[src/rtl/clint_mmio_pkg.sv]
// Shared definitions for the CLINT MMIO responder: window offsets, register
// selector, handshake states and the byte-merge / decode helpers.
package clint_mmio_pkg;

    localparam int BASE_OFFSET_W = 16;
    localparam logic [BASE_OFFSET_W-1:0] MSIP_OFF     = 16'h0000;
    localparam logic [BASE_OFFSET_W-1:0] MTIMECMP_OFF = 16'h4000;
    localparam logic [BASE_OFFSET_W-1:0] MTIME_OFF    = 16'hBFF8;

    typedef enum logic [1:0] {
        REG_MSIP     = 2'd0,
        REG_MTIMECMP = 2'd1,
        REG_MTIME    = 2'd2,
        REG_NONE     = 2'd3
    } clint_reg_e;

    typedef enum logic {
        ST_IDLE = 1'b0,
        ST_RESP = 1'b1
    } clint_state_e;

    function automatic logic [63:0] strb_merge(input logic [63:0] old_val,
                                               input logic [63:0] new_val,
                                               input logic [7:0]  strb);
        logic [63:0] res;
        res = old_val;
        for (int i = 0; i < 8; i++) begin
            if (strb[i]) begin
                res[8*i +: 8] = new_val[8*i +: 8];
            end else begin
                res[8*i +: 8] = old_val[8*i +: 8];
            end
        end
        return res;
    endfunction

    // Misaligned offsets never hit a register, even if the upper bits match.
    function automatic clint_reg_e clint_decode(input logic [BASE_OFFSET_W-1:0] addr);
        clint_reg_e sel;
        if (addr[2:0] != 3'b000) begin
            sel = REG_NONE;
        end else begin
            case (addr)
                MSIP_OFF:     sel = REG_MSIP;
                MTIMECMP_OFF: sel = REG_MTIMECMP;
                MTIME_OFF:    sel = REG_MTIME;
                default:      sel = REG_NONE;
            endcase
        end
        return sel;
    endfunction

endpackage

[src/rtl/clint_mmio.sv]
// CLINT register window responder: owns msip/mtimecmp, aliases mtime onto the
// CSR time counter and drives the machine software/timer pending bits.
module clint_mmio
    import clint_mmio_pkg::*;
(
    input  logic                     clock,
    input  logic                     reset,
    input  logic                     req_valid,
    output logic                     req_ready,
    input  logic                     req_we,
    input  logic [BASE_OFFSET_W-1:0] req_addr,
    input  logic [63:0]              req_wdata,
    input  logic [7:0]               req_wstrb,
    output logic                     resp_valid,
    input  logic                     resp_ready,
    output logic [63:0]              resp_rdata,
    output logic                     resp_err,
    input  logic [63:0]              time_rdata,
    output logic                     time_w_en,
    output logic [63:0]              time_w_data,
    output logic                     mip_msip,
    output logic                     mip_mtip
);

    clint_state_e state_q, state_d;
    logic [63:0]  resp_rdata_q, resp_rdata_d;
    logic         resp_err_q, resp_err_d;
    logic         msip_q, msip_d;
    logic [63:0]  mtimecmp_q, mtimecmp_d;
    logic         time_w_en_q, time_w_en_d;
    logic [63:0]  time_w_data_q, time_w_data_d;
    logic         mip_mtip_q, mip_mtip_d;
    logic         accept_s;
    clint_reg_e   reg_sel_s;

    assign resp_valid  = (state_q == ST_RESP);
    assign req_ready   = !resp_valid || resp_ready;
    assign accept_s    = req_valid && req_ready;
    assign reg_sel_s   = clint_decode(req_addr);

    assign resp_rdata  = resp_rdata_q;
    assign resp_err    = resp_err_q;
    assign time_w_en   = time_w_en_q;
    assign time_w_data = time_w_data_q;
    assign mip_msip    = msip_q;
    assign mip_mtip    = mip_mtip_q;

    // Next-state: handshake FSM, register decode and interrupt compare.
    always_comb begin
        state_d       = state_q;
        resp_rdata_d  = resp_rdata_q;
        resp_err_d    = resp_err_q;
        msip_d        = msip_q;
        mtimecmp_d    = mtimecmp_q;
        time_w_en_d   = 1'b0;
        time_w_data_d = time_w_data_q;

        case (state_q)
            ST_IDLE: begin
                if (accept_s) state_d = ST_RESP;
                else          state_d = ST_IDLE;
            end
            ST_RESP: begin
                if (accept_s)        state_d = ST_RESP;
                else if (resp_ready) state_d = ST_IDLE;
                else                 state_d = ST_RESP;
            end
            default: state_d = ST_IDLE;
        endcase

        if (accept_s) begin
            resp_rdata_d = 64'h0;
            resp_err_d   = 1'b0;
            case (reg_sel_s)
                REG_MSIP: begin
                    if (!req_we)          resp_rdata_d = {63'h0, msip_q};
                    else if (req_wstrb[0]) msip_d = req_wdata[0];
                    else                  msip_d = msip_q;
                end
                REG_MTIMECMP: begin
                    if (!req_we) resp_rdata_d = mtimecmp_q;
                    else         mtimecmp_d = strb_merge(mtimecmp_q, req_wdata, req_wstrb);
                end
                REG_MTIME: begin
                    // An empty strobe must not steal a cycle from the free-running count.
                    if (!req_we) begin
                        resp_rdata_d = time_rdata;
                    end else if (req_wstrb != 8'h00) begin
                        time_w_en_d   = 1'b1;
                        time_w_data_d = strb_merge(time_rdata, req_wdata, req_wstrb);
                    end else begin
                        time_w_en_d   = 1'b0;
                    end
                end
                default: resp_err_d = 1'b1;
            endcase
        end else begin
            resp_rdata_d = resp_rdata_q;
        end

        mip_mtip_d = (time_rdata >= mtimecmp_d);
    end

    // State and output registers with synchronous reset.
    always_ff @(posedge clock) begin
        if (reset) begin
            state_q       <= ST_IDLE;
            resp_rdata_q  <= 64'h0;
            resp_err_q    <= 1'b0;
            msip_q        <= 1'b0;
            mtimecmp_q    <= 64'hFFFF_FFFF_FFFF_FFFF;
            time_w_en_q   <= 1'b0;
            time_w_data_q <= 64'h0;
            mip_mtip_q    <= 1'b0;
        end else begin
            state_q       <= state_d;
            resp_rdata_q  <= resp_rdata_d;
            resp_err_q    <= resp_err_d;
            msip_q        <= msip_d;
            mtimecmp_q    <= mtimecmp_d;
            time_w_en_q   <= time_w_en_d;
            time_w_data_q <= time_w_data_d;
            mip_mtip_q    <= mip_mtip_d;
        end
    end

endmodule

[config.mk]
export PLATFORM = ihp-sg13g2
export DESIGN_NAME = clint_mmio
export DESIGN_NICKNAME = d
export VERILOG_FILES = /design/src/rtl/clint_mmio_pkg.sv /design/src/rtl/clint_mmio.sv
export SDC_FILE = /design/constraint.sdc
export NUM_CORES = 1
export LEC_CHECK = 0
export ABC_AREA = 1
export ABC_CLOCK_PERIOD_IN_PS = 1800
export BUFFER_PORTS_ARGS = -buffer_cell sg13g2_buf_4
export CORE_ASPECT_RATIO = 1.75
export CORE_MARGIN = 35
export CORE_UTILIZATION = 25
export CTS_BUF_LIST = sg13g2_buf_2 sg13g2_buf_4 sg13g2_buf_8
export DETAILED_ROUTE_END_ITERATION = 7
export PLACE_DENSITY = 0.44
export SYNTH_ARGS = -nofsm -noshare
export SYNTH_HDL_FRONTEND = slang
export SYNTH_SLANG_ARGS = --single-unit
[constraint.sdc]
create_clock -name clock -period 1.8 [get_ports clock]
set_input_delay 0.27 -clock clock [delete_from_list [all_inputs] [get_ports clock]]
set_output_delay 0.27 -clock clock [all_outputs]
set_load 0.05 [all_outputs]
==> flow_summary.ini <==
[synth]
ys_seq_elements = 197
yosysMostFrequentCell = nand2_1
syn_area_um2 = 20000
synth_common_cells = 262 x nand2_1, 223 x inv_1, 197 x dfrbpq_1
yosysUniqueCellTypes = 33
synthCells = 1444
seq_area_frac_synth_pct = 48.3
yosys.area.top_type_share_pct = 48.3
synth_ff_type = dfrbpq_1
ys_warn_count = 1
synth_area_leaders = dfrbpq_1 48%, nand2_1 9.5%, a22oi_1 7.3%
synth_top_cell_by_area = dfrbpq_1
avgSynthCellArea_um2 = 13.8

[routing]
avgViaCountPerCell = 5.23
wl_metal4_mm = 1.50
wl_per_cell_um = 29.9
firstDrtPassIters = 4
drc = 0
routed_wl_mm = 68.2
drt-metal2-wl_mm = 36.5
dr_wl_metal3_mm = 30.2
postRouteAntennaNets = 0
vias = 11917
drtIter0Drc = 567

[sta]
setup_viol = 3
fin_crit_ns = 2.02
drv_fanout = 1
fmax_ghz = 0.495
rsz0062_at_grt = yes
worst_slack_ns = -0.220
worst_slew_pin_slew_ns = 0.222
layout_worst_path_cycle_share_pct = 112
hold_violations = 0
skew_ns = 0.00744
relSlewSlack_pct = 91.1
finalSetupTns_ns = -0.485
slew_viol_final = 0

[worst_setup_path]
rr_endpoint = mip_mtip$_SDFF_PP0_
max_stage_delay_ns = 0.17
rr_worst_depth = 19
cp_cell_sequence = buf_4 -> nor2_1 -> nand2_2 -> nor2_2 -> nand3_1 -> buf_4 -> nor2_2 -> buf_2 -> buf_8 -> nand2_2 -> a22oi_1 -> buf_1 -> inv_2 -> nand2_2 -> o21ai_1 -> or2_1 -> nor3_2 -> inv_2 -> nor4_2 -> nand4_1 -> nor3_2 -> nand2_2 -> a21oi_2
path_max_fanout = 7
path_class = input port to register
required_ns = 2.00
crit_buf_inv = 7
crit_top_cell = nand2_2
r2r_start = resp_valid$_SDFF_PP0_
startpoint_type = input port
endpoint_kind = register
r2r_setup_slack_ns = -0.20
slowest_stage = nand4_1
path_delay_family = simple AND/OR/NAND/NOR gates
crit_arrival_ns = 2.22

[die]
coreArea_um2 = 79100
ioPinCount = 291
dieArea_um2 = 126000
initial_utilization_pct = 25.3
fp.dieW_um = 284
die_height_um = 444
n_tap_cell = 0
num_rows = 98

[worst_hold_path]
holdPathStages = 2
hold_end = resp_valid$_SDFF_PP0_
holdCritStartpoint = reset
hp-class = input port to register

[power_and_ir_drop]
worst_ir_drop_vdd_uv = 12900
power.leakage_nw = 3240
finalPower_mw = 9.80
power.density_nw_per_um2 = 332

[global_route]
grt_first_pass_wirelength_mm = 97.3
grt.overflow.total = 0
antenna_found_initial = 0
grt_max_degree = 17
grt_pass1_vias = 12381
grt.total_usage_pct = 7.02

[clock_network]
cts_buffers = 49
htreeDepth = 5
clk_latency_ns = 0.33
hold_buffers = 0
cts_tree = built
ctsLongestPathBuffers = 3
clockRootBuffer = buf_8
clkTransAtPathRegs_ns = 0.03
cts_sinks = 197

[placed_design]
gp_congestion = 0.550
placed_cells = 2169
placed_cell_area_um2 = 27700
dp_slack_ns = -0.694
hpwl_mm = 57.7
numPortBuffers = 290

[run]
maxCapViolCount = 0

[finish]
areaGrowthSynthToFinish_pct = 47.5
fin_cells = 2279
final_layout_size_suffix_gt1_share_pct = 20.9
n_antenna_cell = 0
final_net_count = 2433
finalInstanceArea_um2 = 29500
n_fill_cell = 5323

[status]
violations = fanout limit, setup timing
status = complete, but fails checks
-- area by class of cell --
class                           instances  area [um^2]  area share (%)
Timing Repair Buffer                  672         7590            25.7
Clock buffer                           49         1160            3.92
Multi-Input combinational cell        934         8400            28.5
Inverter                              225         1230            4.17
Tie cell                              197         1430            4.85
Clock inverter                          5         27.2          0.0923
Sequential cell                       197         9650            32.7
-- power breakdown --
| part | switching, mW | internal [mW] |
|---|---|---|
| Sequential | 0.00109 | 5.72 |
| Combinational | 0.399 | 0.307 |
| Clock | 1.36 | 2.01 |
-- stage by stage --
step / hold slack [ns] / utilization (%)
after detailed placement: 0.281 / 35.0
final: 0.138 / 37.3
after floorplan: 0.299 / -
after global placement: 0.280 / 35.0
after CTS: 0.107 / 37.0
after global routing: 0.0981 / 37.3
-- layout by cell type (no fill, tap or decap), types with 2 or more instances in the layout --
| cell | synthesis | layout |
|---|---|---|
| a221oi_1 | 2 | 2 |
| buf_2 | 2 | 40 |
| xnor2_1 | 2 | 2 |
| nand2_1 | 262 | 260 |
| nor3_2 | 4 | 7 |
| a22oi_1 | 134 | 134 |
| a21oi_1 | 145 | 143 |
| and2_1 | 4 | 4 |
| or2_1 | 2 | 2 |
| nor3_1 | 15 | 12 |
| a21oi_2 | 3 | 5 |
| o21ai_1 | 156 | 156 |
| nand2b_1 | 81 | 81 |
| buf_8 | 4 | 73 |
| nor4_1 | 6 | 6 |
| buf_4 | 2 | 310 |
| nand3b_1 | 4 | 4 |
| nand3_1 | 11 | 11 |
| nor2b_1 | 5 | 4 |
| buf_1 | 78 | 298 |
| inv_2 | 2 | 3 |
| tiehi | 1 | 197 |
| inv_1 | 223 | 227 |
| nor4_2 | 3 | 3 |
| nand2_2 | 13 | 15 |
| dfrbpq_1 | 197 | 196 |
| nor2_2 | 10 | 13 |
| nor2_1 | 59 | 56 |
| nand4_1 | 6 | 6 |
| nor2b_2 | 5 | 6 |
-- sequential cells by signal (all words and copies together), names as in the netlist --
register and cells:
mip_msip 1, mtimecmp_q 64, resp_valid 1, resp_rdata 64
resp_err 1, time_w_data 64, time_w_en 1, mip_mtip 1
-- metal layers --
metal / global-route usage (%) / vias to the layer above / share of wire (%)
Metal1: - / 6388 / -
Metal2: 17.3 / 5319 / 54
Metal3: 11.2 / 210 / 44
Metal4: 0.128 / 0 / 2.2
Metal5: 0 / - / 0
-- timing repair --
action,4_1_cts,5_1_grt
setup endpoints to repair,17,27
gates resized for setup,12,41
setup buffers,46,30
gates cloned,0,0
pin swaps,18,14
-- worst reg2reg max path, stage by stage, from the launching register on --
cell and delay [ns]:
dfrbpq_2 0.19, a21oi_2 0.09, nand2_2 0.07, nor2_2 0.10
buf_2 0.11, buf_8 0.09, nand2_2 0.07, a22oi_1 0.11
buf_1 0.11, inv_2 0.04, nand2_2 0.03, o21ai_1 0.06
or2_1 0.13, nor3_2 0.10, inv_2 0.05, nor4_2 0.15
nand4_1 0.17, nor3_2 0.10, nand2_2 0.06, a21oi_2 0.05
-- how the worst max path moves through the flow --
| stage | slack [ns] | to | cells past startpoint | from |
|---|---|---|---|---|
| 6_report | -0.22 | mip_mtip$_SDFF_PP0_ | 23 | req_addr[6] |
| 5_1_grt | -0.39 | mip_mtip$_SDFF_PP0_ | 19 | resp_valid$_SDFF_PP0_ |
| 4_1_cts | -0.20 | mip_mtip$_SDFF_PP0_ | 18 | resp_valid$_SDFF_PP0_ |
| 3_5_place_dp | -0.69 | mip_mtip$_SDFF_PP0_ | 19 | req_addr[6] |
| 3_3_place_gp | -0.70 | mip_mtip$_SDFF_PP0_ | 19 | req_addr[6] |
| 2_1_floorplan | -0.09 | mip_mtip$_SDFF_PP0_ | 19 | req_addr[6] |
-- cell families after synthesis --
family | Yosys count | share of synthesized area [%]
buffers and inverters | 312 | 9.92
other | 1 | 0.0363
xor gates and xnor gates | 2 | 0.145
DFF | 197 | 48.3
muxes | 1 | 0.0908
and+or+nand+nor | 490 | 20.1
AOI/OAI and AO/OA | 441 | 21.4
(Power assumes the default switching activity.)
